<file path="src/rtl/ps2_host_tx.sv">
// PS/2 host-to-device transmitter: request-to-send, frame shift-out on device clocks,
// ACK/NACK and timeout reporting. Open-drain pins are driven through *_oe outputs.
module ps2_host_tx #(
    parameter int INHIBIT_CYCLES = 5000,
    parameter int TIMEOUT_CYCLES = 750000,
    parameter int FILTER_LEN     = 8
) (
    input  logic       clk,
    input  logic       reset,
    input  logic [7:0] tx_data,
    input  logic       tx_valid,
    output logic       tx_ready,
    input  logic       ps2_clk_in,
    input  logic       ps2_data_in,
    output logic       ps2_clk_oe,
    output logic       ps2_data_oe,
    output logic       busy,
    output logic       tx_done,
    output logic       tx_error
);
    localparam int TMAX = (INHIBIT_CYCLES > TIMEOUT_CYCLES) ? INHIBIT_CYCLES : TIMEOUT_CYCLES;
    localparam int TW   = $clog2(TMAX + 1);
    localparam int FW   = $clog2(FILTER_LEN + 1);

    localparam logic [TW-1:0] INH_LAST  = TW'(INHIBIT_CYCLES - 1);
    localparam logic [TW-1:0] TO_LIMIT  = TW'(TIMEOUT_CYCLES);
    localparam logic [TW-1:0] TMR_SAT   = '1;
    localparam logic [FW-1:0] FILT_LAST = FW'(FILTER_LEN - 1);

    localparam logic [2:0] S_IDLE      = 3'd0;
    localparam logic [2:0] S_INHIBIT   = 3'd1;
    localparam logic [2:0] S_REQ       = 3'd2;
    localparam logic [2:0] S_SEND      = 3'd3;
    localparam logic [2:0] S_ACK       = 3'd4;
    localparam logic [2:0] S_WAIT_IDLE = 3'd5;

    logic          clk_s1_q, clk_s2_q, dat_s1_q, dat_s2_q;
    logic          filt_q, filt_d;
    logic [FW-1:0] fcnt_q, fcnt_d;
    logic          fall_q, fall_d;

    logic [2:0]    state_q, state_d;
    logic [TW-1:0] tmr_q, tmr_d;
    logic [7:0]    sh_q, sh_d;
    logic          par_q, par_d;
    logic [3:0]    bcnt_q, bcnt_d;
    logic          clk_oe_q, clk_oe_d;
    logic          dat_oe_q, dat_oe_d;
    logic          timeout;

    // Filtered clock only moves after FILTER_LEN consecutive disagreeing samples.
    always_comb begin
        filt_d = filt_q;
        fcnt_d = fcnt_q;
        if (clk_s2_q == filt_q) begin
            fcnt_d = '0;
        end else if (fcnt_q == FILT_LAST) begin
            filt_d = clk_s2_q;
            fcnt_d = '0;
        end else begin
            fcnt_d = fcnt_q + FW'(1);
        end
        fall_d = filt_q & ~filt_d;
    end

    assign timeout  = (tmr_q >= TO_LIMIT);
    assign tx_ready = (state_q == S_IDLE);
    assign busy     = (state_q != S_IDLE);

    always_comb begin
        state_d  = state_q;
        tmr_d    = (tmr_q == TMR_SAT) ? tmr_q : tmr_q + TW'(1);
        sh_d     = sh_q;
        par_d    = par_q;
        bcnt_d   = bcnt_q;
        dat_oe_d = dat_oe_q;
        tx_done  = 1'b0;
        tx_error = 1'b0;
        case (state_q)
            S_IDLE: begin
                if (tx_valid) begin
                    state_d = S_INHIBIT;
                    sh_d    = tx_data;
                    par_d   = ~^tx_data;
                    bcnt_d  = '0;
                    tmr_d   = '0;
                end
            end
            S_INHIBIT: begin
                if (tmr_q == INH_LAST) begin
                    state_d  = S_REQ;
                    tmr_d    = '0;
                    dat_oe_d = 1'b1;
                end
            end
            S_REQ: begin
                if (timeout) begin
                    tx_error = 1'b1;
                    state_d  = S_IDLE;
                end else begin
                    state_d = S_SEND;
                end
            end
            S_SEND: begin
                if (timeout) begin
                    tx_error = 1'b1;
                    state_d  = S_IDLE;
                end else if (fall_q) begin
                    bcnt_d = bcnt_q + 4'd1;
                    if (bcnt_q < 4'd8) begin
                        dat_oe_d = ~sh_q[0];
                        sh_d     = {1'b0, sh_q[7:1]};
                    end else if (bcnt_q == 4'd8) begin
                        dat_oe_d = ~par_q;
                    end else begin
                        dat_oe_d = 1'b0;
                        state_d  = S_ACK;
                    end
                end
            end
            S_ACK: begin
                if (timeout) begin
                    tx_error = 1'b1;
                    state_d  = S_IDLE;
                end else if (fall_q) begin
                    if (dat_s2_q) begin
                        tx_error = 1'b1;
                        state_d  = S_IDLE;
                    end else begin
                        state_d = S_WAIT_IDLE;
                    end
                end
            end
            S_WAIT_IDLE: begin
                if (filt_q && dat_s2_q) begin
                    tx_done = 1'b1;
                    state_d = S_IDLE;
                end
            end
            default: state_d = S_IDLE;
        endcase
        // Data line is only ever pulled while requesting or shifting; every exit releases it.
        if (!((state_d == S_REQ) || (state_d == S_SEND))) dat_oe_d = 1'b0;
        clk_oe_d = (state_d == S_INHIBIT) || (state_d == S_REQ);
    end

    always_ff @(posedge clk or posedge reset) begin
        if (reset) begin
            clk_s1_q <= 1'b1;
            clk_s2_q <= 1'b1;
            dat_s1_q <= 1'b1;
            dat_s2_q <= 1'b1;
            filt_q   <= 1'b1;
            fcnt_q   <= '0;
            fall_q   <= 1'b0;
            state_q  <= S_IDLE;
            tmr_q    <= '0;
            sh_q     <= '0;
            par_q    <= 1'b0;
            bcnt_q   <= '0;
            clk_oe_q <= 1'b0;
            dat_oe_q <= 1'b0;
        end else begin
            clk_s1_q <= ps2_clk_in;
            clk_s2_q <= clk_s1_q;
            dat_s1_q <= ps2_data_in;
            dat_s2_q <= dat_s1_q;
            filt_q   <= filt_d;
            fcnt_q   <= fcnt_d;
            fall_q   <= fall_d;
            state_q  <= state_d;
            tmr_q    <= tmr_d;
            sh_q     <= sh_d;
            par_q    <= par_d;
            bcnt_q   <= bcnt_d;
            clk_oe_q <= clk_oe_d;
            dat_oe_q <= dat_oe_d;
        end
    end

    assign ps2_clk_oe  = clk_oe_q;
    assign ps2_data_oe = dat_oe_q;
endmodule
</file>
<file path="config.mk">
export PLATFORM = asap7
export DESIGN_NAME = ps2_host_tx
export DESIGN_NICKNAME = d
export VERILOG_FILES = /design/src/rtl/ps2_host_tx.sv
export SDC_FILE = /design/constraint.sdc
export NUM_CORES = 1
export LEC_CHECK = 0
export BUFFER_PORTS_ARGS = -buffer_cell BUFx2_ASAP7_75t_R
export CELL_PAD_IN_SITES_DETAIL_PLACEMENT = 0
export CELL_PAD_IN_SITES_GLOBAL_PLACEMENT = 2
export CORE_ASPECT_RATIO = 0.75
export CORE_UTILIZATION = 38
export CORNER = TC
export CTS_CLUSTER_DIAMETER = 25
export DETAILED_ROUTE_END_ITERATION = 6
export PLACE_DENSITY = 0.75
export SETUP_SLACK_MARGIN = 50.0
export SYNTH_ARGS = -nofsm -noshare
export SYNTH_HDL_FRONTEND = slang
export SYNTH_SLANG_ARGS = --single-unit
</file>
<file path="constraint.sdc">
# times in ps, capacitances in fF
create_clock -name clk -period 298 [get_ports clk]
set_input_delay 44.7 -clock clk [delete_from_list [all_inputs] [get_ports clk]]
set_output_delay 44.7 -clock clk [all_outputs]
set_load 1 [all_outputs]
</file>
==> results by stage, run 1 <==
CTS:
- The longest clock path from root to sink contains 2 buffers.
- The number of clock buffers inserted by TritonCTS is 5.
- The clock latency reported for the late side of the worst-skew pair is 58 ps.
- The buffer cell driving the clock tree root is BUFx4_ASAP7_75t_R.
- The TritonCTS clock tree is built.
- The number of clock sinks seen by CTS is 48.
- The CTS clock-pin slew for the worst setup and hold paths is 27 ps.
- The H-tree was split into 2 levels.

Synthesis:
- The post-synthesis share of cell area spent on xor and xnor gates is 6.02%.
- After synthesis, the cell types taking the most area are DFFASRHQNx1_ASAP7_75t_R (46%), AND3x1_ASAP7_75t_R (4.6%), OR3x1_ASAP7_75t_R (4.6%).
- The portion of the post-synthesis area used by sequential elements is 45.5%.
- For this run, the number of Yosys warnings is 1.
- The fraction of registers with async set or reset after synthesis is 100%.
- The average size of a mapped cell is 0.148 µm².
- The share of the synthesized area in the top cell type is 45.5%.
- The most used flip-flop cell after synthesis is DFFASRHQNx1_ASAP7_75t_R.
- Of all cell types, the one taking the most synthesized area is DFFASRHQNx1_ASAP7_75t_R.
- In the synthesized netlist, the number of instances is 271.
- After Yosys synthesis, full adders, half adders and majority gates account for 0% of the synthesized area.
- The share of the synthesized area in compound gates (AO/OA/AOI/OAI) is 17.9%.
- After synthesis the cells add up to 40.0 µm².
- The simple logic cell fraction of the synthesized area is 26.0%.
- The count of different cell masters after synthesis is 30.
- The total of flip-flops plus latches after synthesis is 48.
- By area, the combinational part of the netlist is dominated by simple AND/OR/NAND/NOR gates.

Layout:
- The top cell types in the final layout, fill and taps aside, are DFFASRHQNx1_ASAP7_75t_R (48), TIEHIx1_ASAP7_75t_R (48), BUFx3_ASAP7_75t_R (48).
- The layout net count is 409.
- The filler cell count in the final layout is 542.
- The count of non-filler cells in the finished layout is 461.
- The area used by multi-input combinational logic is 20.6 µm².
- 0 antenna diodes ended up in the layout.
- In the final layout, flip-flops and latches occupy 18.2 µm².
- The post-route netlist has 41.6% of its cells at a drive strength greater than 1.
- Relative to the synthesized area, the layout overhead comes to 31.1%.

Timing:
- The worst pin sits at a relative slew slack of 60.1%.
- The final number of max-transition violations is 0.
- After layout, the minimum clock period comes to 342 ps.
- At the pin with the least slew margin, the transition time is 128 ps.
- The total count of hold-check failures in the final report is 0.
- The final setup violation count is 8.
- Between clock sinks in the finished design, the worst skew comes to 3.75 ps.
- Setup repair after global routing could not meet its margin everywhere.
- The sum of negative setup slack is -81.2 ps.
- The maximum achievable frequency is 2.93 GHz.
- In the post-route analysis, the smallest setup slack over all paths is -43.5 ps.
- In the finished design, the share of the clock period the worst path needs comes to 115%.

Power and ir drop:
- The internal portion of the total power is 0.317 mW.
- In this run, flip-flops and latches consume 43.0% of the power.
- The static leakage is 45.7 nW.
- In this run switching power makes up 32.7% of total power.
- The highest ir drop seen on vdd is 2.12 mV.
- The switching power is 0.154 mW.
- The combinational power share is 33.5%.
- The total power divided by cell area is 8970 nW/µm².
- The power share of the clock group is 23.5%.
- The total power of the final layout is 0.470 mW.

Run status:
- The final reports fail on setup timing.
- The run finished, with violations left.

Routing:
- The average vias per placed instance is 6.45.
- The average wire per standard cell is 1.76 µm.
- The post-detailed-routing wire length is 810 µm.
- The count of nets left with antenna violations once routing finished came out at 0.
- The routed layout has 2973 vias.
- For this block, the initial DRC count from the detailed router was 77.
- The post-route DRC violation count is 0.
- The first detailed-routing pass took 4 iterations.

Min path:
- The path type of the worst min-delay path is input port to flop.

Worst setup path:
- STA classifies the critical path endpoint as an output port.
- The required time of the worst setup path is 253 ps.
- At the worst endpoint, the arrival time is 297 ps.
- The startpoint type of the worst setup path is a flop.
- The type of the worst setup path is flop to output port.
- Of all nets on the critical path, the largest fanout is 5.

GRT:
- After global routing the overflow that remains totals 0.
- The aggregate global-route resource usage is 6.69%.
- The largest net degree at the start of global routing is 40.
- The number of global-route vias before repair is 2721.
- The wire length of the first global-routing pass is 1310 µm.

Floorplan:
- The I/O pin count is 19.
- The height of the die is 10.9 µm.
- The die outline width is 13.8 µm.
- The total die area is 151 µm².
- In this run the core area contains 32 standard-cell rows.
- The floorplan step defined a core boundary enclosing 102 µm².
- The starting density of the core is 39.3%.

Flow run:
- The number of max-cap violations is 0.

Place:
- The placed wire-length estimate after detailed placement is 589 µm.
- In this run, placement finished with an instance count of 425.
- At the end of routability-driven placement, the weighted congestion stood at 0.546.
- The number of buffers inserted by port buffering is 18.
==> state kept, by name (all words and copies together) (netlist names), 3 cells and up <==
signal and count:
tmr_q 20, state_q 3, bcnt_q 4, fcnt_q 4, sh_q 8
==> cells by family (layout without fill, tap and decap cells) <==
logic type	after synthesis	after routing
AND/OR/NAND/NOR	110	110
other	1	48
buffers and inverters	33	112
XOR/XNOR	15	15
AO/OA/AOI/OAI	64	64
flip-flops	48	48
==> final cells by class <==
class | count | share of cell area, %
clock buffer | 7 | 1.50
clock inverter | 1 | 0.139
inverter | 23 | 1.98
multi-input combinational | 189 | 39.4
sequential | 48 | 34.7
tap | 64 | 3.56
tie | 48 | 4.01
timing repair buffer | 81 | 14.7
==> power by group through the flow <==
stage | combinational [mW] | clock (mW) | sequential [mW]
after CTS | 0.152 | 0.113 | 0.202
after floorplan | 0.101 | 0 | 0.210
final | 0.157 | 0.111 | 0.202
after global placement | 0.140 | 0 | 0.207
after detailed placement | 0.140 | 0 | 0.207
after global routing | 0.165 | 0.117 | 0.204
==> worst max-delay path, cell delays in order (launching register included) <==
cell and delay (ps):
DFFASRHQNx1_ASAP7_75t_R 81, OR3x1_ASAP7_75t_R 41, OR3x1_ASAP7_75t_R 33, OA21x2_ASAP7_75t_R 28, NAND2x1_ASAP7_75t_R 11, AO32x1_ASAP7_75t_R 26
BUFx3_ASAP7_75t_R 19
==> final timing paths <==
kind	start	to	slack, ps	depth (start not counted)
setup / recovery	tmr_q[17]$_DFF_PP0_	tx_error	-44	6
hold / removal	tx_data[7]	sh_q[7]$_DFFE_PP0P_	4	3
setup reg to reg	tmr_q[0]$_DFF_PP0_	tmr_q[11]$_DFF_PP0_	-14	5
hold reg to reg	dat_s1_q$_DFF_PP1_	dat_s2_q$_DFF_PP1_	44	1
max in group asynchronous	reset	tmr_q[4]$_DFF_PP0_	191	4
min in group asynchronous	reset	fcnt_q[3]$_DFF_PP0_	5	3
==> layer usage <==
metal  track usage, %  wire [µm]
M3               10.8        346
M6                  0          0
M4               2.20         59
M2               18.8        393
M5               1.18         11
M7                  0          0
==> per-stage QoR <==
stage	hold WS, ps	setup slack (ps)	instance area, µm²	utilization, %
2_1_floorplan	34.3	-28.7	42.3	-
4_1_cts	3.86	-41.8	51.5	50.6
6_report	4.34	-43.5	52.4	51.5
5_1_grt	2.49	-53.6	52.4	51.5
3_5_place_dp	47.7	-9.98	47.8	47.0
3_3_place_gp	47.4	-5.21	47.8	47.0
==> cells in the mapped netlist, drive strengths merged, types with 9 or more instances <==
library cell	number
OA211	13
AND2	12
BUF	10
OA21	15
OAI21	11
OR3	21
NOR2	9
NAND2	16
XNOR2	9
AND3	22
AO21	11
DFFASRHQN	48
INV	23
OR2	9
==> repair_timing <==
| action | 4_1_cts | 5_1_grt |
|---|---|---|
| hold endpoints to repair | 11 | 0 |
| setup endpoints to repair | 37 | 38 |
| cloned | 1 | 0 |
| pin swaps | 26 | 9 |
| gates resized for setup | 18 | 6 |
| setup buffers | 18 | 4 |
| hold buffers | 5 | 0 |
Note: power is estimated with default switching activity, not from simulation.
==> run 2: changes to the inputs <==
Settings changed: ABC_AREA from default to 1, BUFFER_PORTS_ARGS -buffer_cell BUFx2_ASAP7_75t_R to default, CORE_UTILIZATION 38 to 39, CTS_CLUSTER_SIZE from default to 10, DONT_BUFFER_PORTS from default to 1.
==> run 2 against run 1 <==
Net effect:
- the flow finishes with violations (hold timing)
- sequential power fell by 33%
- total power fell by 40%
- via count rose by 14%
- setup slack improved by 58 ps
- register-to-register slack improved by 30 ps
- sequential share of layout area fell by 4.4 points
- clock-buffer cell count rose by 1
- first-iteration DRC count fell by 10%
- synthesized cell count rose by 27%
- cell area rose by 15%
- maximum frequency rose by 21%
==> results by stage, run 2 <==
Floorplan:
- The die is 14.5 µm wide.
- The height of the die is 11.4 µm.
- The total die area is 166 µm².
- The placeable core region is 115 µm².
- The starting density of the core is 40.2%.
- The initialized floorplan defines 34 standard-cell rows.
- In this run the count of I/O pins placed on the die edge is 19.

Synthesis:
- The most used flip-flop cell after synthesis is DFFASRHQNx1_ASAP7_75t_R.
- By count the netlist is led by INVx1_ASAP7_75t_R (53), DFFASRHQNx1_ASAP7_75t_R (48), NOR2x1_ASAP7_75t_R (39).
- Of the post-synthesis cell area, the dominant cell type holds 39.6%.
- Summed over all instances, the cell type with the most area after synthesis is DFFASRHQNx1_ASAP7_75t_R.
- The fraction of registers with async set or reset after synthesis is 100%.
- Averaged over all synthesized cells, the footprint is 0.134 µm².
- The count of yosys warnings during synthesis is 1.
- Summing the sequential cell areas from Yosys gives 39.6% of the chip area.
- Counting distinct cell types in the post-synthesis netlist gives 33.
- Yosys attributes the largest share of cell area to DFFASRHQNx1_ASAP7_75t_R (40%), NOR2x1_ASAP7_75t_R (7.4%), AOI21x1_ASAP7_75t_R (6.6%).
- The number of instances in the synthesized netlist is 344.
- The synthesized design contains 48 register bits.
- The mapped cell area is 46.0 µm².
- Among all cell types in the netlist, the one instantiated most often is INVx1_ASAP7_75t_R.

CTS:
- The TritonCTS clock tree is built.
- The number of clock buffers inserted by TritonCTS is 5.
- The buffer cell driving the clock tree root is BUFx4_ASAP7_75t_R.
- The number of buffers on the longest clock path is 2.
- Clock-pin slew was measured on the worst setup and hold paths at 28 ps.
- The clock net in this run drives a total of 48 sinks.
- The clock latency reported for the late side of the worst-skew pair is 59 ps.
- The clock tree synthesis step divided the H-tree into 2 levels.

Power and ir drop:
- The switching power is 0.0859 mW.
- The fraction of power consumed by sequential logic is 47.8%.
- Summed over all cells, the static leakage comes to 60.3 nW.
- VDD sags by at most 1.72 mV.
- Internal power comes to 0.197 mW.
- Net switching is 30.3% of the power.
- The share of total power dissipated in combinational logic is 13.8%.
- The power share of the clock group is 38.4%.
- For this design the ratio of total power to cell area is 4720 nW/µm².

Routing:
- The first routing iteration left 69 violations.
- The M2 wire length is 439 µm.
- The average wire per standard cell is 1.75 µm.
- After detailed routing, the number of remaining DRC violations is 0.
- The number of vias after detailed routing is 3384.
- The post-detailed-routing wire length is 957 µm.
- The detail route stage leaves a number of antenna-violating nets equal to 0.
- Detailed routing placed a total of 73 µm of wire on M4.
- The wire length on M3 is 428 µm.
- The detailed-routing iteration count for the pre-antenna-repair pass is 3.
- After detailed routing, the number of vias per cell comes to 6.19.

Timing:
- The worst-case headroom to the max-slew limit is 49.3%.
- Timing would allow up to 3.53 GHz.
- The total count of hold-check failures in the final report is 1.
- Setup repair after global routing could not meet its margin everywhere.
- The final number of max-transition violations came to 0.
- The minimum clock period is 283 ps.
- In the final timing run, aggregate negative setup slack is 0 ps.
- The final critical path takes up 95.0% of the cycle.
- The final setup violation count is 0.
- Setup slack on the critical path of the routed design comes to 14.9 ps.
- The tightest hold path in the finished design has a slack of -0.450 ps.
- At the pin with the least slew margin, the transition time is 162 ps.
- On the final layout, the worst clock skew is 4.88 ps.

Flow run:
- The tool flagged a number of max-cap violations equal to 0.

Min path:
- The worst hold path belongs to the class input port to asynchronous set/reset pin.

GRT:
- The aggregate global-route resource usage is 7.24%.
- The largest net degree at the start of global routing is 35.
- The number of global-route vias before repair came to 3064.
- The first global-routing pass estimated 1540 µm of wire.
- The aggregate global routing overflow is 0.

Place:
- The placed wire-length estimate after detailed placement is 652 µm.
- At the end of routability-driven placement, the weighted congestion stood at 0.540.
- The number of buffers inserted by port buffering is 0.
- The setup slack at placement is 5.63 ps.

Run status:
- The run finished, with violations left.
- The checks that failed: hold timing.

Worst setup path:
- The worst reg-to-reg setup slack is 17 ps.
- For the worst flop-to-flop path, the logic depth is 9.
- The critical path goes through NOR3x1 > AOI21x1 > INVx1 > AOI21x1 > AOI22x1.
- The type of the worst setup path is flop to output port.
- The largest stage delay on the critical path is 81 ps.
- The master of the slowest instance on the critical path is DFFASRHQNx1_ASAP7_75t_R.
- The worst setup path is launched from a flop.
- The startpoint of the worst-slack reg-to-reg timing path is tmr_q[9]$_DFF_PP0_.
- The cell type with the highest occurrence count on the critical path is AOI21x1_ASAP7_75t_R.
- The worst register-to-register path ends at tmr_q[12]$_DFF_PP0_.
- The data arrival time of the critical path is 238 ps.
- The required time of the worst setup path is 253 ps.
- The sort of element at the end of the critical path is an output port.
- Of all nets on the critical path, the largest fanout is 5.

Layout:
- The register with the most flip-flops in the layout has 20 of them.
- The library cells used most frequently in the layout, excluding fill and tap cells, are BUFx3_ASAP7_75t_R (63), DFFASRHQNx1_ASAP7_75t_R (48), TIEHIx1_ASAP7_75t_R (48).
- The layout net count is 491.
- Relative to the synthesized area, the layout overhead comes to 30.6%.
- The largest registers in the layout are tmr_q: 20 flops, sh_q: 8 flops.
- The antenna cell count is 0.
- The most common cell after layout, fill and taps aside is BUFx3_ASAP7_75t_R.
- Of the cells placed in the final design, the portion with a size suffix greater than 1 is 36.5%.
- tmr_q holds more flip-flops than any other register.
run 2: cell types whose count changed after synthesis, moves of 8 or more:
cell	previous run	this run
OR2x2_ASAP7_75t_R	9	0
OR3x1_ASAP7_75t_R	21	5
AOI21x1_ASAP7_75t_R	8	26
OA21x2_ASAP7_75t_R	15	6
INVx1_ASAP7_75t_R	23	53
BUFx2_ASAP7_75t_R	9	1
NAND2x1_ASAP7_75t_R	16	27
NOR2x1_ASAP7_75t_R	9	39
AO21x1_ASAP7_75t_R	11	23
OA211x2_ASAP7_75t_R	13	0
run 2: routing by layer:
| metal | GRT usage, % | vias to the layer above | part of all wire (%) |
|---|---|---|---|
| M1 | - | 1318 | - |
| M2 | 19.5 | 1907 | 46 |
| M3 | 12.8 | 144 | 45 |
| M4 | 2.22 | 15 | 7.6 |
| M5 | 1.21 | 0 | 1.6 |
| M6 | 0 | 0 | 0 |
| M7 | 0 | - | 0 |
run 2: critical path, delay by kind of cell (launching register included):
| kind | cells | cell delay, ps |
|---|---|---|
| buf+inv | 1 | 13 |
| flops | 1 | 81 |
| compound gates | 3 | 56 |
| simple gates | 1 | 29 |
run 2: power groups by stage:
stage	clock [mW]	sequential, mW	combinational, mW
2_1_floorplan	0	0.139	0.0340
3_3_place_gp	0	0.140	0.0369
3_5_place_dp	0	0.140	0.0370
4_1_cts	0.111	0.136	0.0389
5_1_grt	0.117	0.136	0.0415
6_report	0.109	0.136	0.0390
run 2: metrics by stage:
stage / std cells / instance area [µm²] / util (%) / total power, mW / hold WS, ps
CTS: 538 / 59.0 / 51.5 / 0.286 / 1.46
floorplan: 391 / 48.6 / - / 0.173 / 34.3
detailed placement: 469 / 51.3 / 44.8 / 0.177 / 34.4
global route: 547 / 60.1 / 52.4 / 0.295 / 0.825
global placement: 469 / 51.3 / 44.8 / 0.177 / 34.4
finish: 547 / 60.1 / 52.4 / 0.283 / -0.450
run 2: layout make-up:
class                           count  area [µm²]
Clock buffer                        8       0.831
Fill cell                         642        54.5
Inverter                           60        2.95
Multi-Input combinational cell    229        25.7
Sequential cell                    48        18.2
Tap cell                           68        1.98
Tie cell                           48        2.10
Timing Repair Buffer               86        8.33
run 2: cells by family after synthesis:
group / after synthesis / synth area share [%]
flip-flops: 48 / 39.6
AO/OA/AOI/OAI: 70 / 16.5
XOR/XNOR: 10 / 3.49
other: 1 / 0.0951
buffers and inverters: 67 / 7.89
AND/OR/NAND/NOR: 148 / 32.5
run 2: how the worst max path moves through the flow:
| stage | slack (ps) | end | start |
|---|---|---|---|
| global route | 4 | tx_error | tmr_q[19]$_DFF_PP0_ |
| detailed placement | 6 | tmr_q[14]$_DFF_PP0_ | tmr_q[9]$_DFF_PP0_ |
| finish | 15 | tx_error | tmr_q[19]$_DFF_PP0_ |
| floorplan | 19 | tmr_q[9]$_DFF_PP0_ | tmr_q[9]$_DFF_PP0_ |
| global placement | 7 | tmr_q[14]$_DFF_PP0_ | tmr_q[9]$_DFF_PP0_ |
| CTS | 14 | tmr_q[13]$_DFF_PP0_ | tmr_q[4]$_DFF_PP0_ |
run 2: what timing repair did:
item	4_1_cts	5_1_grt
setup buffers	51	9
pin swaps	38	17
hold buffers	7	0
endpoints found under the setup margin	39	39
gates cloned	3	0
resized for setup	29	4
hold endpoints to repair	4	0
